Note: the PDK is modified. The flow below ran on ASAP7 with modified .lib files, in which the cells' delays, pin capacitances and power were randomly rescaled. The results are therefore not those of the original ASAP7. The other PDK files (.lef, .gds, wire RC) are unchanged.

===== config.mk =====
export PLATFORM = asap7
export DESIGN_NAME = debug_uart_dumper
export DESIGN_NICKNAME = d
export VERILOG_FILES = /design/src/rtl/debug_uart_dumper.sv
export SDC_FILE = /design/constraint.sdc
export NUM_CORES = 1
export LEC_CHECK = 0
export BC_NLDM_LIB_FILES = /design/modified/asap7sc7p5t_AO_RVT_FF_nldm_211120.lib /design/modified/asap7sc7p5t_INVBUF_RVT_FF_nldm_220122.lib /design/modified/asap7sc7p5t_OA_RVT_FF_nldm_211120.lib /design/modified/asap7sc7p5t_SIMPLE_RVT_FF_nldm_211120.lib /design/modified/asap7sc7p5t_SEQ_RVT_FF_nldm_220123.lib
export BUFFER_PORTS_ARGS = -buffer_cell BUFx2_ASAP7_75t_R
export CORE_ASPECT_RATIO = 0.8
export CORE_MARGIN = 1
export CORE_UTILIZATION = 40
export CORNER = BC
export CTS_CLUSTER_SIZE = 12
export DETAILED_ROUTE_END_ITERATION = 8
export PLACE_DENSITY_LB_ADDON = 0.1
export SLEW_MARGIN = 20
export SYNTH_ARGS = -nofsm -noshare
export SYNTH_HDL_FRONTEND = slang
export SYNTH_SLANG_ARGS = --single-unit

===== constraint.sdc =====
# times in ps, capacitances in fF
create_clock -name CLOCK -period 870 [get_ports CLOCK]
set_input_delay 87 -clock CLOCK [delete_from_list [all_inputs] [get_ports CLOCK]]
set_output_delay 87 -clock CLOCK [all_outputs]
set_load 2 [all_outputs]

===== src/rtl/debug_uart_dumper.sv =====
// rtl/debug_uart_dumper.sv - snapshots PC/Instr/Regout on each PC change and prints them as an ASCII hex line over UART 8N1
module debug_uart_dumper #(
  parameter int CLKS_PER_BIT = 434
) (
  input  logic        CLOCK,
  input  logic        Reset,
  input  logic [31:0] iPC,
  input  logic [31:0] iInstr,
  input  logic [31:0] iRegout,
  input  logic        iEnable,
  output logic        oTX,
  output logic        oBusy,
  output logic [7:0]  oDropped
);

  localparam logic [15:0] BIT_LAST  = 16'(CLKS_PER_BIT - 1);
  localparam logic [4:0]  LAST_CHAR = 5'd27;

  typedef enum logic [2:0] {
    S_IDLE,
    S_LOAD,
    S_START,
    S_DATA,
    S_STOP
  } state_t;

  state_t      state;
  logic [31:0] last_pc;
  logic        force_pend;
  logic [31:0] snap_pc;
  logic [31:0] snap_instr;
  logic [31:0] snap_regout;
  logic [15:0] bit_cnt;
  logic [2:0]  bit_idx;
  logic [4:0]  char_idx;
  logic [7:0]  shreg;
  logic [7:0]  load_char;
  logic        trigger;

  function automatic logic [3:0] nibble(input logic [31:0] w, input logic [2:0] pos);
    logic [31:0] s;
    // pos 0 is the most significant nibble
    s = w >> (5'(3'd7 - pos) << 2);
    return s[3:0];
  endfunction

  function automatic logic [7:0] hex_ascii(input logic [3:0] n);
    if (n < 4'd10) return 8'h30 + {4'h0, n};
    else           return 8'h41 + {4'h0, n - 4'd10};
  endfunction

  assign trigger = ((iPC != last_pc) || force_pend) && iEnable;

  always_comb begin
    load_char = 8'h20;
    if (char_idx <= 5'd7)
      load_char = hex_ascii(nibble(snap_pc, char_idx[2:0]));
    else if (char_idx >= 5'd9 && char_idx <= 5'd16)
      load_char = hex_ascii(nibble(snap_instr, 3'(char_idx - 5'd9)));
    else if (char_idx >= 5'd18 && char_idx <= 5'd25)
      load_char = hex_ascii(nibble(snap_regout, 3'(char_idx - 5'd18)));
    else if (char_idx == 5'd26)
      load_char = 8'h0D;
    else if (char_idx == 5'd27)
      load_char = 8'h0A;
  end

  always_ff @(posedge CLOCK) begin
    if (Reset) begin
      state       <= S_IDLE;
      oTX         <= 1'b1;
      oBusy       <= 1'b0;
      oDropped    <= 8'h00;
      last_pc     <= 32'h0;
      force_pend  <= 1'b1;
      snap_pc     <= 32'h0;
      snap_instr  <= 32'h0;
      snap_regout <= 32'h0;
      bit_cnt     <= 16'h0;
      bit_idx     <= 3'd0;
      char_idx    <= 5'd0;
      shreg       <= 8'h00;
    end else begin
      last_pc <= iPC;

      // An IDLE check here (not oBusy) makes the final stop-bit cycle count as busy
      if (trigger) begin
        if (state == S_IDLE) begin
          snap_pc     <= iPC;
          snap_instr  <= iInstr;
          snap_regout <= iRegout;
          force_pend  <= 1'b0;
          oBusy       <= 1'b1;
          char_idx    <= 5'd0;
          state       <= S_LOAD;
        end else if (oDropped != 8'hFF) begin
          oDropped <= oDropped + 8'd1;
        end
      end

      case (state)
        S_IDLE: begin
        end
        S_LOAD: begin
          shreg   <= load_char;
          oTX     <= 1'b0;
          bit_cnt <= BIT_LAST;
          state   <= S_START;
        end
        S_START: begin
          if (bit_cnt == 16'h0) begin
            oTX     <= shreg[0];
            shreg   <= {1'b1, shreg[7:1]};
            bit_idx <= 3'd0;
            bit_cnt <= BIT_LAST;
            state   <= S_DATA;
          end else begin
            bit_cnt <= bit_cnt - 16'd1;
          end
        end
        S_DATA: begin
          if (bit_cnt == 16'h0) begin
            bit_cnt <= BIT_LAST;
            if (bit_idx == 3'd7) begin
              oTX   <= 1'b1;
              state <= S_STOP;
            end else begin
              oTX     <= shreg[0];
              shreg   <= {1'b1, shreg[7:1]};
              bit_idx <= bit_idx + 3'd1;
            end
          end else begin
            bit_cnt <= bit_cnt - 16'd1;
          end
        end
        S_STOP: begin
          if (bit_cnt == 16'h0) begin
            if (char_idx == LAST_CHAR) begin
              oBusy <= 1'b0;
              state <= S_IDLE;
            end else begin
              char_idx <= char_idx + 5'd1;
              state    <= S_LOAD;
            end
          end else begin
            bit_cnt <= bit_cnt - 16'd1;
          end
        end
        default: state <= S_IDLE;
      endcase
    end
  end

endmodule


===== asap7_excerpts/config.mk =====
# Some lines of asap7/config.mk
# The design's config.mk overrides what is set with ?=.
export DONT_USE_CELLS          = *x1p*_ASAP7* *xp*_ASAP7*
export DONT_USE_CELLS          += SDF* ICG*
export PLACE_DENSITY ?= 0.60
export MIN_ROUTING_LAYER       ?= M2
export MIN_CLK_ROUTING_LAYER   ?= M4
export MAX_ROUTING_LAYER       ?= M7

===== asap7_excerpts/tech.lef =====
# Some lines of asap7/lef/asap7_tech_1x_201209.lef
LAYER M2
  TYPE ROUTING ;
  DIRECTION HORIZONTAL ;
  WIDTH 0.018 ;
  PITCH 0.045 0.036 ;
END M2
LAYER M3
  TYPE ROUTING ;
  DIRECTION VERTICAL ;
  PITCH 0.036 ;
  WIDTH 0.018 ;
END M3
LAYER M4
  TYPE ROUTING ;
  DIRECTION HORIZONTAL ;
  PITCH 0.048 ;
  WIDTH 0.024 ;
END M4
LAYER M5
  TYPE ROUTING ;
  DIRECTION VERTICAL ;
  PITCH 0.048 ;
  WIDTH 0.024 ;
END M5
LAYER M6
  TYPE ROUTING ;
  DIRECTION HORIZONTAL ;
  PITCH 0.064 ;
  WIDTH 0.032 ;
END M6
LAYER M7
  TYPE ROUTING ;
  DIRECTION VERTICAL ;
  PITCH 0.064 ;
  WIDTH 0.032 ;
  TYPE ROUTING ;
  DIRECTION VERTICAL ;
END M7
# Some lines of asap7/lef/asap7sc7p5t_28_R_1x_220121a.lef
SITE asap7sc7p5t
  CLASS CORE ;
  SIZE 0.054 BY 0.270 ;
END asap7sc7p5t

===== asap7_excerpts/setRC.tcl =====
# Some lines of asap7/setRC.tcl
# Resistance in kohm and capacitance in fF, per um of wire. Final timing uses extracted values instead.
set_layer_rc -layer M2 -resistance 4.62311E-02 -capacitance 1.84542E-01
set_layer_rc -layer M3 -resistance 3.63251E-02 -capacitance 1.53955E-01
set_layer_rc -layer M4 -resistance 2.03083E-02 -capacitance 1.89434E-01
set_layer_rc -layer M5 -resistance 1.93005E-02 -capacitance 1.71593E-01
set_layer_rc -layer M6 -resistance 1.18619E-02 -capacitance 1.76146E-01
set_layer_rc -layer M7 -resistance 1.25311E-02 -capacitance 1.47030E-01
set_wire_rc -signal -resistance 3.23151E-02 -capacitance 1.73323E-01
set_wire_rc -clock -resistance 5.13971E-02 -capacitance 1.44549E-01

===== asap7_excerpts/modified/cells.lib =====
/* modified .lib (not the original values) */
/* An excerpt, not the whole library; the values are the modified ones that the flow read. It holds,
   for a selection of cell families, the type with the most total area after synthesis of the first
   run. It also covers part of the worst setup path after synthesis of the first run. Some of that
   path's arcs have their delay table, with only the index points near the path's slews and loads.
   Of an arc's conditions, only those that set its delay on the path are kept. The other tables are
   samples, cut to their first index points. Units and nominal conditions, the same in each file,
   are given once. Other cells, attributes and tables are omitted. */
/* /design/modified/asap7sc7p5t_AO_RVT_FF_nldm_211120.lib (modified) */
library (asap7sc7p5t_AO_RVT_FF_nldm_211120) {
  delay_model : table_lookup;
  capacitive_load_unit (1,ff);
  leakage_power_unit : "1pW";
  time_unit : "1ps";
  voltage_unit : "1V";
  nom_voltage : 0.77;
  lu_table_template (delay_template_7x7_x1) {
    variable_1 : input_net_transition;
    variable_2 : total_output_net_capacitance;
  }
  cell (AO21x1_ASAP7_75t_R) {
    area : 0.08748;
    leakage_power () {
      value : 54.13;
    }
    pin (Y) {
      direction : output;
      function : "(A1 * A2) + (B)";
      max_capacitance : 46.08;
      timing () {
        related_pin : "A1";
        timing_sense : positive_unate;
        timing_type : combinational;
        cell_rise (delay_template_7x7_x1) {
          index_1 ("5, 10, 20");
          index_2 ("0.72, 1.44, 2.88");
          values ( \
            "13.5361, 16.0332, 20.5059", \
            "14.4999, 17.0011, 21.4678", \
            "16.0956, 18.6426, 23.1569" \
          );
        }
      }
    }
    pin (A1) {
      direction : input;
      capacitance : 0.527007;
    }
    pin (A2) {
      direction : input;
      capacitance : 0.539047;
    }
    pin (B) {
      direction : input;
      capacitance : 0.539294;
    }
  }
}
/* /design/modified/asap7sc7p5t_INVBUF_RVT_FF_nldm_220122.lib (modified) */
library (asap7sc7p5t_INVBUF_RVT_FF_nldm_211120) {
  lu_table_template (delay_template_7x7_x1) {
    variable_1 : input_net_transition;
    variable_2 : total_output_net_capacitance;
  }
  power_lut_template (power_template_7x7_x1) {
    variable_1 : input_transition_time;
    variable_2 : total_output_net_capacitance;
  }
  cell (BUFx2_ASAP7_75t_R) {
    area : 0.0729;
    leakage_power () {
      value : 83.4995;
    }
    pin (Y) {
      direction : output;
      function : "A";
      max_capacitance : 92.16;
      internal_power () {
        related_pin : "A";
        rise_power (power_template_7x7_x1) {
          index_1 ("5, 10, 20");
          index_2 ("1.44, 2.88, 5.76");
          values ( \
            "0.277128, 0.289774, 0.303197", \
            "0.268832, 0.279845, 0.292623", \
            "0.26179, 0.269483, 0.276328" \
          );
        }
      }
    }
    pin (A) {
      direction : input;
      capacitance : 0.675139;
    }
  }
  cell (BUFx6f_ASAP7_75t_R) {
    area : 0.1458;
    pin (Y) {
      direction : output;
      function : "A";
      max_capacitance : 184.32;
      timing () {
        related_pin : "A";
        timing_sense : positive_unate;
        timing_type : combinational;
        cell_rise (delay_template_7x7_x1) {
          index_1 ("10, 20, 40");
          index_2 ("2.88, 5.76, 11.52");
          values ( \
            "24.6175, 27.8794, 33.4996", \
            "29.5105, 32.8102, 38.4547", \
            "36.2137, 39.6059, 45.3919" \
          );
        }
      }
    }
    pin (A) {
      direction : input;
      capacitance : 1.5598;
    }
  }
  cell (INVx1_ASAP7_75t_R) {
    area : 0.04374;
    leakage_power () {
      value : 28.3761;
    }
    pin (Y) {
      direction : output;
      function : "!A";
      max_capacitance : 46.08;
      timing () {
        related_pin : "A";
        timing_sense : negative_unate;
        timing_type : combinational;
        cell_rise (delay_template_7x7_x1) {
          index_1 ("5, 10");
          index_2 ("0.72, 1.44");
          values ( \
            "9.57539, 13.2163", \
            "12.3003, 16.3167" \
          );
        }
      }
    }
    pin (A) {
      direction : input;
      capacitance : 0.608507;
    }
  }
}
/* /design/modified/asap7sc7p5t_OA_RVT_FF_nldm_211120.lib (modified) */
library (asap7sc7p5t_OA_RVT_FF_nldm_211120) {
  lu_table_template (delay_template_7x7_x1) {
    variable_1 : input_net_transition;
    variable_2 : total_output_net_capacitance;
  }
  power_lut_template (power_template_7x7_x1) {
    variable_1 : input_transition_time;
    variable_2 : total_output_net_capacitance;
  }
  cell (OA211x2_ASAP7_75t_R) {
    area : 0.11664;
    leakage_power () {
      value : 139.535;
    }
    pin (Y) {
      direction : output;
      function : "(A1 * B * C) + (A2 * B * C)";
      max_capacitance : 92.16;
      internal_power () {
        related_pin : "C";
        when : "(!A1 * A2 * B)";
        rise_power (power_template_7x7_x1) {
          index_1 ("5, 10, 20");
          index_2 ("1.44, 2.88, 5.76");
          values ( \
            "0.16931, 0.173736, 0.180548", \
            "0.16774, 0.172016, 0.178887", \
            "0.165791, 0.169403, 0.171511" \
          );
        }
      }
    }
    pin (A1) {
      direction : input;
      capacitance : 0.465403;
    }
    pin (A2) {
      direction : input;
      capacitance : 0.49056;
    }
    pin (B) {
      direction : input;
      capacitance : 0.375835;
    }
    pin (C) {
      direction : input;
      capacitance : 0.384644;
    }
  }
  cell (OA21x2_ASAP7_75t_R) {
    area : 0.10206;
    pin (Y) {
      direction : output;
      function : "(A1 * B) + (A2 * B)";
      max_capacitance : 92.16;
      timing () {
        related_pin : "B";
        timing_sense : positive_unate;
        timing_type : combinational;
        when : "(A1 * !A2)";
        cell_rise (delay_template_7x7_x1) {
          index_1 ("10, 20, 40");
          index_2 ("1.44, 2.88");
          values ( \
            "31.7066, 36.4228", \
            "35.0235, 39.733", \
            "40.1691, 45.0014" \
          );
        }
      }
    }
    pin (A1) {
      direction : input;
      capacitance : 0.531787;
    }
    pin (A2) {
      direction : input;
      capacitance : 0.557701;
    }
    pin (B) {
      direction : input;
      capacitance : 0.547236;
    }
  }
}
/* /design/modified/asap7sc7p5t_SIMPLE_RVT_FF_nldm_211120.lib (modified) */
library (asap7sc7p5t_SIMPLE_RVT_FF_nldm_250407) {
  lu_table_template (delay_template_7x7) {
    variable_1 : input_net_transition;
    variable_2 : total_output_net_capacitance;
  }
  cell (AND2x2_ASAP7_75t_R) {
    area : 0.08748;
    cell_leakage_power : 68.5421;
    leakage_power () {
      value : 68.5421;
    }
    pin (Y) {
      direction : output;
      function : "(A * B)";
      max_capacitance : 92.16;
    }
    pin (A) {
      direction : input;
      capacitance : 0.678632;
    }
    pin (B) {
      direction : input;
      capacitance : 0.692413;
    }
  }
  cell (AND3x4_ASAP7_75t_R) {
    area : 0.20412;
    pin (Y) {
      direction : output;
      function : "(A * B * C)";
      max_capacitance : 184.32;
      timing () {
        related_pin : "A";
        timing_sense : positive_unate;
        timing_type : combinational;
        cell_rise (delay_template_7x7) {
          index_1 ("40, 80");
          index_2 ("2.88, 5.76, 11.52");
          values ( \
            "47.0616, 52.2846, 60.9616", \
            "56.2951, 61.5029, 70.0315" \
          );
        }
      }
    }
    pin (A) {
      direction : input;
      capacitance : 1.30231;
    }
    pin (B) {
      direction : input;
      capacitance : 1.24885;
    }
    pin (C) {
      direction : input;
      capacitance : 1.29143;
    }
  }
  cell (NAND2x1_ASAP7_75t_R) {
    area : 0.08748;
    cell_leakage_power : 63.5298;
    leakage_power () {
      value : 63.5298;
    }
    pin (Y) {
      direction : output;
      function : "(!A) + (!B)";
      max_capacitance : 46.08;
      timing () {
        related_pin : "A";
        timing_sense : negative_unate;
        timing_type : combinational;
        cell_rise (delay_template_7x7) {
          index_1 ("5, 10, 20");
          index_2 ("0.72, 1.44, 2.88");
          values ( \
            "15.0446, 18.929, 26.4796", \
            "18.2243, 22.1319, 29.734", \
            "23.8509, 28.5003, 36.4022" \
          );
        }
      }
    }
    pin (A) {
      direction : input;
      capacitance : 1.00345;
    }
    pin (B) {
      direction : input;
      capacitance : 1.00491;
    }
  }
  cell (NOR2x1_ASAP7_75t_R) {
    area : 0.08748;
    cell_leakage_power : 52.2951;
    leakage_power () {
      value : 52.2951;
    }
    pin (Y) {
      direction : output;
      function : "(!A * !B)";
      max_capacitance : 46.08;
      timing () {
        related_pin : "A";
        timing_sense : negative_unate;
        timing_type : combinational;
        cell_rise (delay_template_7x7) {
          index_1 ("5, 10");
          index_2 ("0.72, 1.44");
          values ( \
            "10.228, 13.0756", \
            "12.0652, 15.0037" \
          );
        }
      }
    }
    pin (A) {
      direction : input;
      capacitance : 1.23107;
    }
    pin (B) {
      direction : input;
      capacitance : 1.24773;
    }
  }
  cell (OR3x1_ASAP7_75t_R) {
    area : 0.08748;
    cell_leakage_power : 71.3506;
    leakage_power () {
      value : 71.3506;
    }
    pin (Y) {
      direction : output;
      function : "(A) + (B) + (C)";
      max_capacitance : 46.08;
    }
    pin (A) {
      direction : input;
      capacitance : 0.601399;
    }
    pin (B) {
      direction : input;
      capacitance : 0.564132;
    }
    pin (C) {
      direction : input;
      capacitance : 0.594567;
    }
  }
  cell (OR3x2_ASAP7_75t_R) {
    area : 0.10206;
    pin (Y) {
      direction : output;
      function : "(A) + (B) + (C)";
      max_capacitance : 92.16;
      timing () {
        related_pin : "B";
        timing_sense : positive_unate;
        timing_type : combinational;
        cell_rise (delay_template_7x7) {
          index_1 ("10, 20, 40");
          index_2 ("1.44, 2.88");
          values ( \
            "14.4095, 16.7774", \
            "17.1781, 19.5602", \
            "20.8805, 23.304" \
          );
        }
      }
    }
    pin (A) {
      direction : input;
      capacitance : 0.602205;
    }
    pin (B) {
      direction : input;
      capacitance : 0.564083;
    }
    pin (C) {
      direction : input;
      capacitance : 0.591935;
    }
  }
  cell (XNOR2x2_ASAP7_75t_R) {
    area : 0.16038;
    cell_leakage_power : 165.171;
    leakage_power () {
      value : 165.171;
    }
    pin (Y) {
      direction : output;
      function : "(A * B) + (!A * !B)";
      max_capacitance : 92.16;
      timing () {
        related_pin : "A";
        timing_sense : non_unate;
        timing_type : combinational;
        cell_rise (delay_template_7x7) {
          index_1 ("5, 10");
          index_2 ("1.44, 2.88");
          values ( \
            "34.628, 38.4145", \
            "36.5575, 40.353" \
          );
        }
      }
    }
    pin (A) {
      direction : input;
      capacitance : 1.17964;
    }
    pin (B) {
      direction : input;
      capacitance : 1.10563;
    }
  }
}
/* /design/modified/asap7sc7p5t_SEQ_RVT_FF_nldm_220123.lib (modified) */
library (asap7sc7p5t_SEQ_RVT_FF_nldm_220123) {
  lu_table_template (delay_template_7x7) {
    variable_1 : input_net_transition;
    variable_2 : total_output_net_capacitance;
  }
  power_lut_template (passive_power_template_7x1) {
    variable_1 : input_transition_time;
  }
  cell (DFFHQNx1_ASAP7_75t_R) {
    area : 0.2916;
    leakage_power () {
      value : 200.428;
    }
    pin (QN) {
      direction : output;
      function : "IQN";
      max_capacitance : 46.08;
      timing () {
        related_pin : "CLK";
        timing_sense : non_unate;
        timing_type : rising_edge;
        cell_rise (delay_template_7x7) {
          index_1 ("5, 10");
          index_2 ("2.88, 5.76");
          values ( \
            "53.5915, 65.0784", \
            "55.531, 67.0437" \
          );
        }
      }
    }
    pin (CLK) {
      direction : input;
      capacitance : 0.574211;
      internal_power () {
        when : "(!D * !QN)";
        fall_power (passive_power_template_7x1) {
          index_1 ("5, 10, 20");
          values ( \
            "0.671543, 0.666122, 0.661298" \
          );
        }
      }
    }
    pin (D) {
      direction : input;
      capacitance : 0.683485;
    }
    ff (IQN,IQNN) {
      clocked_on : "CLK";
      next_state : "!D";
    }
  }
}

# results with the modified .lib
Word-level counts from Yosys, hierarchy flattened
Index checks and enable logic that the tools add are counted.
{"block": "op_classes", "n_addsub": 18, "n_lt_le_gt_ge": 8, "eq_ne": 13, "n_shift": 3, "n_mux": 41, "bitwise_logic": 1, "reduce_logical": 16}
{"cell": "$shr 32x5->4", "n": 3}
{"cell": "$mux 8", "n": 9}
{"cell": "$pmux 16 s3", "n": 1}
{"cell": "$mux 16", "n": 2}
{"cell": "$ne 32x32->1", "n": 1}
{"cell": "$mux 3", "n": 9}
{"cell": "$mux 5", "n": 5}
{"cell": "$add 7x4->8 const A", "n": 3}
{"cell": "$pmux 8 s3", "n": 1}
{"cell": "$add 6x4->7 const A", "n": 3}
{"cell": "$logic_not 16->1", "n": 1}
{"cell": "$sub 16x1->16 const B", "n": 1}
{"cell": "$pmux 3 s5", "n": 1}
{"cell": "$lt 4x4->1 const B", "n": 3}
{"cell": "$mux 6", "n": 2}
{"cell": "$sub 4x4->4 const B", "n": 3}
{"cell": "$eq 5x5->1 const B", "n": 2}
{"cell": "$le 5x5->1 const B", "n": 2}
{"cell": "$mux 1", "n": 9}
{"cell": "$sub 3x3->3 const A", "n": 3}
{"cell": "$add 8x1->8 const B", "n": 1}
{"cell": "$ne 2x2->1 const B", "n": 4}
{"cell": "$ne 8x8->1 const B", "n": 1}
{"cell": "$reduce_and 4->1", "n": 2}
{"cell": "21 further kinds", "n": 28}
{"block": "totals", "ff_bits": 174, "inputBits": 99}

Longest topological paths before layout
Gate-level depths: netlist of the first run.
{"block": "depth", "ltp_word": 10, "mapped_depth": 12}

Worst setup path after synthesis of the first run
Ideal clock, no wire load.
{"block": "synth_timing", "kind": "register -> register", "from": "register bit_cnt[0]", "to": "register shreg[1]", "setup_ps": 18.9, "arrival_time_ps": 465.1, "setup_slack_ps": 386.0, "path_stages_with_launch": 11, "n_path_buf": 2, "period_less_slack_ps": 484.0, "cell_sequence": "DFFHQNx1 AND3x4 AND5x2 AND3x2 OA21x2 BUFx6f OA21x2 BUFx6f OA211x2 OA31x2 OR3x2"}
{"block": "synth_via", "elab_chain_cells": 3}
{"item": "start: declaration", "line": "33", "text": "logic [15:0] bit_cnt;"}
{"item": "start signal: assignment", "line": "118", "text": "bit_cnt <= bit_cnt - 16'd1;"}
{"item": "start signal: assignment", "line": "133", "text": "bit_cnt <= bit_cnt - 16'd1;"}
{"item": "start signal: assignment", "line": "146", "text": "bit_cnt <= bit_cnt - 16'd1;"}
{"item": "$logic_not 16->1 *", "line": "111, 122"}
{"item": "$ne 2x2->1 (no source line)"}
{"item": "$reduce_and 4->1 (no source line) *"}
{"item": "end signal: assignment", "line": "105", "text": "shreg <= load_char;"}
{"item": "end signal: assignment", "line": "113", "text": "shreg <= {1'b1, shreg[7:1]};"}
{"item": "end signal: assignment", "line": "129", "text": "shreg <= {1'b1, shreg[7:1]};"}
{"item": "end: declaration", "line": "36", "text": "logic [7:0] shreg;"}
Every way passes the cells marked *; elsewhere a longest branch is shown, timed or not.
A chain may end at the register's enable or synchronous reset.

Final worst setup path of the first run
{"block": "layout_timing", "from": "register last_pc[24]", "to": "register snap_regout[28]"}
{"block": "layout_via", "elab_chain_cells": 4}
{"item": "start: declaration", "line": "28", "text": "logic [31:0] last_pc;"}
{"item": "start signal: assignment", "line": "84", "text": "last_pc <= iPC;"}
{"item": "$ne 32x32->1", "line": "52", "text": "assign trigger = ((iPC != last_pc) || force_pend) && iEnable;"}
{"item": "$logic_or 1x1->1", "line": "52"}
{"item": "$logic_and 1x1->1", "line": "52"}
{"item": "$reduce_and 2->1 (no source line)"}
{"item": "end signal: assignment", "line": "91", "text": "snap_regout <= iRegout;"}
{"item": "end: declaration", "line": "32", "text": "logic [31:0] snap_regout;"}
Every way passes these cells.

The excerpt's cells in the synthesized netlist of the first run
{"cell": "DFFHQNx1", "n": 174, "area_um2": 50.738}
{"cell": "OA211x2", "n": 135, "area_um2": 15.746}
{"cell": "BUFx2", "n": 164, "area_um2": 11.956}
{"cell": "NAND2x1", "n": 114, "area_um2": 9.973}
{"cell": "AND2x2", "n": 75, "area_um2": 6.561}
{"cell": "AO21x1", "n": 67, "area_um2": 5.861}
{"cell": "XNOR2x2", "n": 30, "area_um2": 4.811}
{"cell": "INVx1", "n": 77, "area_um2": 3.368}
{"cell": "OR3x1", "n": 30, "area_um2": 2.624}
{"cell": "OA21x2", "n": 23, "area_um2": 2.347}
{"cell": "NOR2x1", "n": 22, "area_um2": 1.925}
{"cell": "BUFx6f", "n": 2, "area_um2": 0.292}
{"cell": "AND3x4", "n": 1, "area_um2": 0.204}
{"cell": "OR3x2", "n": 1, "area_um2": 0.102}
{"cell": "other types (24)", "n": 142, "area_um2": 16.898}
{"cell": "total", "n": 1057, "area_um2": 133.407}

Worst setup path after synthesis of the first run, arc by arc
Ideal clock, no wire load.
{"block": "synth_launch", "kind": "register -> register", "launch_clk_at_ps": 0.0}
{"cell": "DFFHQNx1", "arc": "CLK to QN", "edges": "rise to rise", "in_slew_ps": 0.0, "output_load_fF": 4.82, "arc_delay_ps": 59.4}
{"cell": "AND3x4", "arc": "A to Y", "edges": "rise to rise", "in_slew_ps": 46.3, "output_load_fF": 3.51, "arc_delay_ps": 49.7}
{"cell": "AND5x2", "arc": "E to Y", "edges": "rise to rise", "in_slew_ps": 21.2, "output_load_fF": 5.15, "arc_delay_ps": 64.5}
{"cell": "AND3x2", "arc": "A to Y", "edges": "rise to rise", "in_slew_ps": 40.7, "output_load_fF": 3.67, "arc_delay_ps": 56.9}
{"cell": "OA21x2", "arc": "A2 to Y", "edges": "rise to rise", "in_slew_ps": 30.7, "output_load_fF": 1.56, "arc_delay_ps": 39.8}
{"cell": "BUFx6f", "arc": "A to Y", "edges": "rise to rise", "in_slew_ps": 18.5, "output_load_fF": 6.24, "arc_delay_ps": 32.5}
{"cell": "OA21x2", "arc": "B to Y", "edges": "rise to rise", "in_slew_ps": 19.1, "output_load_fF": 1.56, "arc_delay_ps": 35.1}
{"cell": "BUFx6f", "arc": "A to Y", "edges": "rise to rise", "in_slew_ps": 20.2, "output_load_fF": 5.22, "arc_delay_ps": 32.3}
{"cell": "OA211x2", "arc": "B to Y", "edges": "rise to rise", "in_slew_ps": 17.3, "output_load_fF": 0.86, "arc_delay_ps": 39.6}
{"cell": "OA31x2", "arc": "B1 to Y", "edges": "rise to rise", "in_slew_ps": 19.0, "output_load_fF": 0.55, "arc_delay_ps": 41.1}
{"cell": "OR3x2", "arc": "B to Y", "edges": "rise to rise", "in_slew_ps": 13.7, "output_load_fF": 0.68, "arc_delay_ps": 14.2}
{"block": "synth_capture", "arrival_time_ps": 465.1, "required_ps": 851.1, "setup_slack_ps": 386.0}

# results with the modified .lib
==> metrics.md, run 1 <==
| Metric | Value |
|---|---|
| Run status | complete, no violations |
| Clock root buffer master | BUFx4_ASAP7_75t_R |
| Number of max-capacitance violations reported | 0 |
| Most common cell after layout, fill and taps aside | BUFx2_ASAP7_75t_R |
| Worst path arrival time | 790 ps |
| Number of global-route vias before repair | 8603 |
| Global-route wire length before repair | 4400 um |
| Worst min-delay path class | primary input to register |
| Drt first-iter violations | 209 |
| Filler Cells Inserted | 1688 |
| Peak Freq | 1.53 GHz |
| HPWL reported at the end of detailed placement | about 1900 um |
| Type of element launching the critical path | register |
| Critical setup path kind | register to register |
| Overall overflow remaining after global route | 0 |
| Sequential cell area | 50.8 sq um |
| Number of H-tree levels | 4 |
| Mapped Cells | 1057 |
| Top-level port count | 109 |
| Cells resized by post-CTS repair | 0 |
| Worst IR Drop VDD | 2070 uV |
| Clk sinks | 174 |
| Cell Area, Synth | 133 sq um |
| Number of hold violations in the final report | 0 |
| Clk buf depth | 2 |
| Least-Margin Pin Slew | just over 200 ps |
| Total detailed-routing wirelength | 2820 um |
| Number of synthesized register bits | approximately 170 |
| Horizontal extent of the die | ~22 um |
| Static Leakage | 101 nW |
| Synthesis-to-layout area growth | 9.74% |
| Die Footprint | between 400 and 500 sq um |
| Final setup vio count | 0 |
| Worst Path Required | slightly above 1000 ps |
| Endpoint kind of the worst setup timing path | register |
| Worst Setup Slack post-DPL | roughly 230 ps |
| Clock-pin slew of the registers on the worst-case setup and hold paths | 30 ps |
| Port-buffer cells | between 100 and 150 |
| Share of final-layout standard cells stronger than drive strength 1 | 47.4% |
| Share of the yosys chip area belonging to registers | 38.0% |
| DRT antenna net count | 0 |
| RSZ-0062 raised after global routing | no |
| Yosys warns | 1 |
| Core utilization of the finished layout | 44.4% |
| Number of different library cells in the post-synthesis netlist | 38 |
| Pin count of the biggest net entering global routing | 132 |
| Chip Height | 18.3 um |
| Relative slew margins | a little over a third |
| Area of the multi-input gates | 66.8 sq um |
| Clock skew | between 7 and 8 ps |
| Mean Syn Cell Area | 0.126 sq um |
| Hold slack | 9.35 ps |
| Top library cells by usage in the layout, fill and taps aside | BUFx2_ASAP7_75t_R (204), DFFHQNx1_ASAP7_75t_R (173), OA211x2_ASAP7_75t_R (135) |
| Mean number of vias per cell | 7.37 |
| Core Area | 330 sq um |
| Power per cell area | 5850 nW/um^2 |
| GPL Wtd Cong | 0.540 |
| Number of buffers created by CTS | 17 |
| Clock tree from TritonCTS | done |
| DRC | 0 |
| Number of cell rows | 60 |
| Clock latency at the later pin of the worst-skew pair | 142 ps |
| Total count of max-transition violations in the final report | 0 |
| Post-route setup slack | 215 ps |
| Total Negative Setup Slacks | 0 ps |
| Total GRT Usage | around 8.3% |
| Average routed wire per standard cell | 2.25 um |
| Number of nets in the synthesized netlist | ~1200 |
| CP max FO | 53 |
| Post-route clock period utilization | 75.3% |
| Nets | 1220 |
| Time the worst path needs with I/O delays and setup | 655 ps |
| Initial core utilization | 40.5% |
| DR vias | a little over 9000 |
| DR pass1 iterations | 4 |
| Antenna diode count | 0 |
[power breakdown]
part	total (mW)	leakage [nW]	switching (mW)	internal, mW
clock network	0.296	4.24	0.142	0.154
registers	0.344	37.4	0.0234	0.320
logic	0.217	59.3	0.0998	0.117
[critical path, stage by stage, from the launching register on]
cell and delay [ps]:
DFFHQNx1_ASAP7_75t_R 53, XNOR2x2_ASAP7_75t_R 44, AO221x1_ASAP7_75t_R 24, OR5x1_ASAP7_75t_R 36, OA31x2_ASAP7_75t_R 99, NAND2x2_ASAP7_75t_R 61, BUFx6f_ASAP7_75t_R 62, BUFx24_ASAP7_75t_R 67
BUFx24_ASAP7_75t_R 71, NAND2x1_ASAP7_75t_R 19, OA211x2_ASAP7_75t_R 60
[flip-flops by register name, indices dropped and copies added, names as in the netlist]
register / count
last_pc: 32
snap_instr: 32
snap_pc: 32
snap_regout: 32
bit_cnt: 16
oDropped: 8
shreg: 8
char_idx: 5
bit_idx: 3
state: 3
force_pend: 1
oBusy: 1
oTX: 1
[cell type report]
cell class | count | share of cell area (%)
clock inverter | 15 | 1.34
clock buffer | 17 | 2.30
tap | 120 | 2.39
timing repair buffer | 214 | 11.3
sequential | 174 | 34.7
inverter | 78 | 2.36
multi-input combinational | 636 | 45.6
[per-layer routing]
metal	global-route usage [%]	up-vias	wire length, um
M1	-	3686	-
M2	21.4	5074	1310
M3	14.7	387	1250
M4	2.38	94	166
M5	2.53	2	94
M6	0	0	0
M7	0	-	0
[logic make-up (layout without fill, tap and decap cells)]
logic type | after synthesis | in the layout | synth area share, %
simple gates | 313 | 313 | 21.3
xor+xnor | 32 | 32 | 3.85
compound gates | 291 | 291 | 24.9
buf+inv | 247 | 324 | 11.9
flops | 174 | 174 | 38.0
[through the flow]
stage	total power, mW	std cells	area (sq um)
finish	0.857	1254	146
global route	0.885	1254	146
CTS	0.860	1252	146
detailed placement	0.557	1124	133
global placement	0.557	1124	133
floorplan	0.552	1057	133
[synthesized netlist by cell type]
cell type / instances / area, sq um
XOR2x2_ASAP7_75t_R: 2 / 0.321
OR5x1_ASAP7_75t_R: 5 / 0.583
AO211x2_ASAP7_75t_R: 1 / 0.233
AND5x2_ASAP7_75t_R: 1 / 0.292
BUFx3_ASAP7_75t_R: 3 / 0.262
INVx2_ASAP7_75t_R: 1 / 0.0583
DFFHQNx1_ASAP7_75t_R: 174 / 50.7
OA222x2_ASAP7_75t_R: 3 / 0.525
XNOR2x2_ASAP7_75t_R: 30 / 4.81
AO222x2_ASAP7_75t_R: 1 / 0.175
OR2x2_ASAP7_75t_R: 12 / 1.05
NOR2x1_ASAP7_75t_R: 22 / 1.92
BUFx2_ASAP7_75t_R: 164 / 12.0
BUFx6f_ASAP7_75t_R: 2 / 0.292
AND3x1_ASAP7_75t_R: 24 / 2.10
AOI211x1_ASAP7_75t_R: 5 / 0.875
AND4x1_ASAP7_75t_R: 12 / 1.22
OAI22x1_ASAP7_75t_R: 8 / 1.17
AND2x2_ASAP7_75t_R: 75 / 6.56
OA31x2_ASAP7_75t_R: 2 / 0.437
AO32x1_ASAP7_75t_R: 5 / 0.583
OR3x2_ASAP7_75t_R: 1 / 0.102
AO21x1_ASAP7_75t_R: 67 / 5.86
NOR3x1_ASAP7_75t_R: 1 / 0.160
AOI22x1_ASAP7_75t_R: 1 / 0.146
OA21x2_ASAP7_75t_R: 23 / 2.35
INVx1_ASAP7_75t_R: 77 / 3.37
OR4x1_ASAP7_75t_R: 13 / 1.33
OAI21x1_ASAP7_75t_R: 8 / 0.933
AOI21x1_ASAP7_75t_R: 15 / 1.75
AND3x2_ASAP7_75t_R: 1 / 0.102
AND3x4_ASAP7_75t_R: 1 / 0.204
NAND2x1_ASAP7_75t_R: 114 / 9.97
NAND3x1_ASAP7_75t_R: 1 / 0.160
OA211x2_ASAP7_75t_R: 135 / 15.7
AO22x1_ASAP7_75t_R: 3 / 0.394
OR3x1_ASAP7_75t_R: 30 / 2.62
AO221x1_ASAP7_75t_R: 14 / 2.04
[timing repair]
action / 4_1_cts / 5_1_grt
hold buffers: 96 / 0
setup buffers: 0 / 0
endpoints found under the setup margin: 0 / 0
endpoints found under the hold margin: 127 / 0
[worst paths after layout]
path	startpoint	end	slack, ps	cells after the start
max	last_pc[24]	snap_regout[28]	215	10
min	iPC[10]	last_pc[10]	9	3
max reg2reg	last_pc[24]	snap_regout[28]	215	10
min reg2reg	bit_cnt[15]	bit_cnt[15]	54	2
Power figures use the tool's default switching activity.
==> inputs of run 2 (changes only) <==
==> constraint.sdc (replaced) <==
# times in ps, capacitances in fF
create_clock -name CLOCK -period 583 [get_ports CLOCK]
set_input_delay 58.3 -clock CLOCK [delete_from_list [all_inputs] [get_ports CLOCK]]
set_output_delay 58.3 -clock CLOCK [all_outputs]
set_load 2 [all_outputs]
# results with the modified .lib
==> run 2 against run 1 <==
Against the previous run:
- clock-buffer cell count stayed put
- first-iteration DRC count is 10% higher
- non-clock buffer count is 105 higher
==> metrics.md, run 2 (synthesis gave the netlist of run 1 again) <==
| Metric | Value |
|---|---|
| DRT antenna net count | 0 (unchanged) |
| Static Leakage | 105 nW (+4.5%) |
| Total GRT Usage | 8.53% (+0.21 points) |
| Number of cell rows | 60 (unchanged) |
| Worst IR Drop VDD | 2830 uV (+37%) |
| Number of buffers created by CTS | 17 (unchanged) |
| Endpoint kind of the worst setup timing path | register |
| Global-route wire length before repair | 4520 um (+2.8%) |
| Run status | complete, no violations |
| Filler Cells Inserted | 1744 (+3.3%) |
| Clock latency at the later pin of the worst-skew pair | 143 ps (about the same) |
| Top-level port count | 109 (unchanged) |
| Share of final-layout standard cells stronger than drive strength 1 | 51.9% (+4.5 points) |
| DRC | 0 (unchanged) |
| Type of element launching the critical path | register |
| Initial core utilization | 40.5% (unchanged) |
| Hold slack | 10.1 ps (+0.767 ps) |
| Total count of max-transition violations in the final report | 0 (unchanged) |
| Worst min-delay path class | primary input to register |
| Critical setup path kind | register to register |
| Final setup vio count | 0 (unchanged) |
| Source of the critical timing path | char_idx[0] |
| Post-route clock period utilization | 94.6% (+19 points) |
| Post-CTS Setup Bufs | 0 (unchanged) |
| RSZ-0062 raised after global routing | no |
| Core utilization of the finished layout | 46.6% (+2.2 points) |
| Least-Margin Pin Slew | 171 ps (-33.2 ps) |
| Number of H-tree levels | 4 (unchanged) |
| DR WL M3 | 1290 um (+3.0%) |
| Die Footprint | 411 sq um (unchanged) |
| Total detailed-routing wirelength | 2850 um (+1.1%) |
| CP max FO | 20 (-62%) |
| GPL Wtd Cong | 0.542 (+0.44%) |
| Critical path, cell by cell | INVx2 > OA211x2 > OR3x1 > NAND2x1 > OAI21x1 > OA211x2 > OA211x2 > OAI22x1 |
| Number of hold violations in the final report | 0 (unchanged) |
| Antenna diode count | 0 (unchanged) |
| Most common cell after layout, fill and taps aside | BUFx2_ASAP7_75t_R |
| Worst Setup Slack post-DPL | -21.2 ps (-247 ps) |
| Source of the worst register-to-register timing path | char_idx[0] |
| Number of max-capacitance violations reported | 0 (unchanged) |
| Clk buf depth | 2 (unchanged) |
| Nets | 1325 (+8.6%) |
| DR pass1 iterations | 4 (unchanged) |
| Peak Freq | 1.81 GHz (+19%) |
| Wire length the detailed router placed on M2 | 1320 um (+1.2%) |
| Clock-pin slew of the registers on the worst-case setup and hold paths | 29 ps (about the same) |
| Delay of the slowest critical-path stage | 106 ps (+7 ps) |
| Cell with the largest stage delay on the worst path | OA211x2_ASAP7_75t_R |
| Worst path arrival time | 681 ps (-109 ps) |
| WL M4 | 142 um (-14%) |
| Clk sinks | 174 (unchanged) |
| Relative slew margins | 46.7% (+10 points) |
| Drt first-iter violations | 230 (+10%) |
| Port-buffer cells | 108 (unchanged) |
| Worst Path Required | 713 ps (-293 ps) |
| Time the worst path needs with I/O delays and setup | 552 ps (-103 ps) |
| Number of global-route vias before repair | 9151 (+6.4%) |
| Clock root buffer master | BUFx4_ASAP7_75t_R |
| Chip Height | 18.3 um (unchanged) |
| DR vias | 9552 (+3.3%) |
| Core Area | 330 sq um (unchanged) |
| HPWL reported at the end of detailed placement | 1960 um (+3.7%) |
| Clock tree from TritonCTS | done |
| Synthesis-to-layout area growth | 15.2% |
| Pin count of the biggest net entering global routing | 50 (-62%) |
| Overall overflow remaining after global route | 0 (unchanged) |
| Horizontal extent of the die | 22.4 um (unchanged) |
| Average routed wire per standard cell | 2.10 um (-6.7%) |
| Hold_sp | iPC[18] |
| Most frequent CP cell | OA211x2_ASAP7_75t_R |
| Top library cells by usage in the layout, fill and taps aside | BUFx2_ASAP7_75t_R (301), DFFHQNx1_ASAP7_75t_R (173), OA211x2_ASAP7_75t_R (135) |
| Power per cell area | 8350 nW/um^2 (+43%) |
| Clock skew | 9.02 ps (+1.24 ps) |
| Mean number of vias per cell | 7.03 (-4.6%) |
| Post-route setup slack | 31.3 ps (-184 ps) |
[run 2: cell types whose count changed in the layout (fill, tap and decap cells not counted), sizes merged]
| cell | before | now |
|---|---|---|
| CKINVDC | 2 | 1 |
| INV | 91 | 92 |
| BUF | 231 | 336 |
[run 2: cell type report]
cell class	count	area [sq um]	area share (%)
Multi-Input combinational cell	636	66.8	43.5
Sequential cell	174	50.8	33.0
Clock inverter	15	1.62	1.05
Inverter	78	3.47	2.26
Tap cell	120	3.50	2.28
Clock buffer	17	3.37	2.19
Timing Repair Buffer	319	24.2	15.8
[run 2: worst paths after layout]
check / end / slack (ps) / cells after the start
worst max-delay path: shreg[3] / 31 / 8
worst min-delay path: last_pc[18] / 10 / 4
worst min register to register: bit_cnt[15] / 53 / 2
worst max register to register: shreg[3] / 31 / 8
[run 2: worst max-delay path, delay by kind of cell (launching register included)]
kind            cells  cell delay, ps
compound gates      5             274
flops               1             104
buf+inv             1              83
simple gates        2              74
[run 2: power breakdown]
part / switching (mW) / total [mW] / internal (mW)
clock: 0.204 / 0.431 / 0.227
combinational: 0.153 / 0.339 / 0.186
sequential: 0.0352 / 0.513 / 0.478
total: 0.392 / 1.28 / 0.891
[run 2: through the flow]
| step | TNS, ps | std cells | instance area [sq um] | total power [mW] |
|---|---|---|---|---|
| 2_1_floorplan | 0 | 1057 | 133 | 0.824 |
| 3_3_place_gp | -6.74 | 1134 | 135 | 0.836 |
| 3_5_place_dp | -21.2 | 1134 | 135 | 0.835 |
| 4_1_cts | 0 | 1359 | 154 | 1.29 |
| 5_1_grt | 0 | 1359 | 154 | 1.33 |
| 6_report | 0 | 1359 | 154 | 1.28 |
[run 2: routing by layer]
layer | global-route usage (%) | vias up | part of all wire, %
M7 | 0 | - | 0
M6 | 0 | 0 | 0
M5 | 2.69 | 0 | 3.4
M4 | 2.40 | 86 | 5.0
M3 | 15.7 | 341 | 45
M2 | 21.1 | 5229 | 46
M1 | - | 3896 | -
[run 2: timing repair]
| item | 4_1_cts | 5_1_grt |
|---|---|---|
| endpoints found under the setup margin | 1 | 0 |
| gates resized for setup | 1 | 0 |
| hold endpoints to repair | 132 | 0 |
| hold buffers | 193 | 0 |
==> inputs of run 3 (changes only) <==
--- a/config.mk
+++ b/config.mk
@@ -7,9 +7,11 @@
 export LEC_CHECK = 0
 export BC_NLDM_LIB_FILES = /design/modified/asap7sc7p5t_AO_RVT_FF_nldm_211120.lib /design/modified/asap7sc7p5t_INVBUF_RVT_FF_nldm_220122.lib /design/modified/asap7sc7p5t_OA_RVT_FF_nldm_211120.lib /design/modified/asap7sc7p5t_SIMPLE_RVT_FF_nldm_211120.lib /design/modified/asap7sc7p5t_SEQ_RVT_FF_nldm_220123.lib
 export BUFFER_PORTS_ARGS = -buffer_cell BUFx2_ASAP7_75t_R
+export CELL_PAD_IN_SITES_DETAIL_PLACEMENT = 1
+export CELL_PAD_IN_SITES_GLOBAL_PLACEMENT = 2
 export CORE_ASPECT_RATIO = 0.8
 export CORE_MARGIN = 1
-export CORE_UTILIZATION = 40
+export CORE_UTILIZATION = 35
 export CORNER = BC
 export CTS_CLUSTER_SIZE = 12
 export DETAILED_ROUTE_END_ITERATION = 8
# results with the modified .lib
==> run 3 against run 2 <==
Against the previous run:
- sequential power barely moved
- routed wire length increased by 9.0%
- global-route usage fell by 0.27 points
- maximum frequency is 6.4% higher
- combinational power is essentially flat
- flip-flop and latch count stayed put
- clock power up 42%
- critical path type unchanged
- critical endpoint unchanged
==> metrics.md, run 3 (synthesis gave the netlist of run 1 again) <==
| Metric | Value |
|---|---|
| Peak Freq | 1.93 GHz (+6.4%) |
| Time the worst path needs with I/O delays and setup | 518 ps (-33.4 ps) |
| Clock tree from TritonCTS | done |
| DRT antenna net count | 0 (unchanged) |
| Static Leakage | 107 nW (+1.4%) |
| Clock latency at the later pin of the worst-skew pair | 135 ps (-8 ps) |
| Number of max-capacitance violations reported | 0 (unchanged) |
| Hold slack | 5.75 ps (-4.37 ps) |
| Total GRT Usage | 8.26% (-0.27 points) |
| Top library cells by usage in the layout, fill and taps aside | BUFx2_ASAP7_75t_R (300), DFFHQNx1_ASAP7_75t_R (173), OA211x2_ASAP7_75t_R (135) |
| Number of hold violations in the final report | 0 (unchanged) |
| Global-route wire length before repair | 4890 um (+8.1%) |
| Post-route clock period utilization | 88.9% (-5.7 points) |
| Global routing usage on M3 | 15.6% (-0.091 points) |
| DR pass1 iterations | 3 (-1) |
| HPWL reported at the end of detailed placement | 2110 um (+7.6%) |
| Cell area after layout | 156 sq um (+1.6%) |
| Most common cell after layout, fill and taps aside | BUFx2_ASAP7_75t_R |
| Clk buf depth | 2 (unchanged) |
| Relative slew margins | 49.8% (+3.1 points) |
| Die Footprint | 464 sq um (+13%) |
| Total count of max-transition violations in the final report | 0 (unchanged) |
| Clk sinks | 174 (unchanged) |
| Type of element launching the critical path | register |
| Top-level port count | 109 (unchanged) |
| Post-placement cell count | 1139 (+0.44%) |
| Worst Path Required | 695 ps (-18 ps) |
| Clock skew | 12.5 ps (+3.46 ps) |
| Power per cell area | 9360 nW/um^2 (+12%) |
| Run status | complete, no violations |
| Port-buffer cells | 108 (unchanged) |
| Number of H-tree levels | 4 (unchanged) |
| Number of global-route vias before repair | 9429 (+3.0%) |
| Overall overflow remaining after global route | 0 (unchanged) |
| Worst min-delay path class | primary input to register |
| M4 track demand over resource in global routing | 2.09% (-0.31 points) |
| Post-CTS Setup Bufs | 0 (unchanged) |
| DR vias | 9513 (-0.41%) |
| Number of buffers created by CTS | 17 (unchanged) |
| Core utilization of the finished layout | 41.5% (-5.1 points) |
| Critical setup path kind | register to register |
| RSZ-0062 raised after global routing | no |
| M2 global-route usage | 20.3% (-0.88 points) |
| GPL Wtd Cong | 0.539 (-0.55%) |
| DRC | 0 (unchanged) |
| Total Negative Setup Slacks | 0 ps (unchanged) |
| Pin count of the biggest net entering global routing | 69 (+38%) |
| Nets | 1321 (-0.30%) |
| Horizontal extent of the die | 23.8 um (+6.3%) |
| Busiest metal layer after global routing | M2 |
| CP max FO | 20 (unchanged) |
| Core Area | 376 sq um (+14%) |
| Chip Height | 19.5 um (+6.2%) |
| Share of final-layout standard cells stronger than drive strength 1 | 51.8% (-0.075 points) |
| Worst path arrival time | 630 ps (-51 ps) |
| Number of cell rows | 64 (+6.7%) |
| Total detailed-routing wirelength | 3110 um (+9.0%) |
| Endpoint kind of the worst setup timing path | register |
| Least-Margin Pin Slew | 161 ps (-9.86 ps) |
| Average routed wire per standard cell | 2.28 um (+8.7%) |
| Antenna diode count | 0 (unchanged) |
| Clock-pin slew of the registers on the worst-case setup and hold paths | 25 ps (-4 ps) |
| Final cell count without fillers | 1363 (+0.29%) |
| Clock root buffer master | BUFx8_ASAP7_75t_R |
| Dpl cell area | 134 sq um (-0.37%) |
| Mean number of vias per cell | 6.98 (-0.70%) |
| Initial core utilization | 35.5% (-5.0 points) |
| Final setup vio count | 0 (unchanged) |
| Worst IR Drop VDD | 5510 uV (+95%) |
| Synthesis-to-layout area growth | 17.1% |
| Drt first-iter violations | 230 (unchanged) |
## run 3: routing by layer
layer  up-vias  wire (um)
M1        3888          -
M2        5306       1460
M3         220       1430
M4          99        117
M5           0        100
M6           0          0
M7           -          0
## run 3: critical path, cell delays in order, from the launching register on
cell and delay [ps]:
DFFHQNx1_ASAP7_75t_R 81, INVx2_ASAP7_75t_R 71, OA211x2_ASAP7_75t_R 101, OR3x1_ASAP7_75t_R 31, NAND2x1_ASAP7_75t_R 44, OAI21x1_ASAP7_75t_R 28, OA211x2_ASAP7_75t_R 55, OA211x2_ASAP7_75t_R 59
OAI22x1_ASAP7_75t_R 26
## run 3: repair_timing
action                     in CTS  in global routing
setup endpoints to repair       0                  1
hold buffers                  192                  0
hold endpoints to repair      128                  0
resized for setup               0                  1
## run 3: path summary, 6_finish.rpt
kind | startpoint | endpoint | slack, ps | depth (start not counted)
setup / recovery | char_idx[0] | shreg[3] | 65 | 8
hold / removal | iPC[4] | snap_pc[4] | 6 | 3
hold reg to reg | bit_cnt[15] | bit_cnt[15] | 52 | 2
setup reg to reg | char_idx[0] | shreg[3] | 65 | 8
## run 3: layout make-up
type / count / area, sq um
Clock buffer: 17 / 5.31
Clock inverter: 15 / 2.76
Fill cell: 2352 / 220
Inverter: 78 / 3.47
Multi-Input combinational cell: 636 / 66.8
Sequential cell: 174 / 50.8
Tap cell: 128 / 3.73
Timing Repair Buffer: 315 / 23.4
## run 3: power breakdown
part	internal, mW	total [mW]	switching, mW
clock network	0.366	0.613	0.247
logic	0.182	0.336	0.153
registers	0.478	0.513	0.0355
total	1.03	1.46	0.436
## run 3: through the flow
stage / setup slack, ps / power [mW]
5_1_grt: 51.8 / 1.51
3_5_place_dp: 27.0 / 0.832
3_3_place_gp: 43.4 / 0.833
2_1_floorplan: 99.0 / 0.824
6_report: 64.7 / 1.46
4_1_cts: 14.6 / 1.47
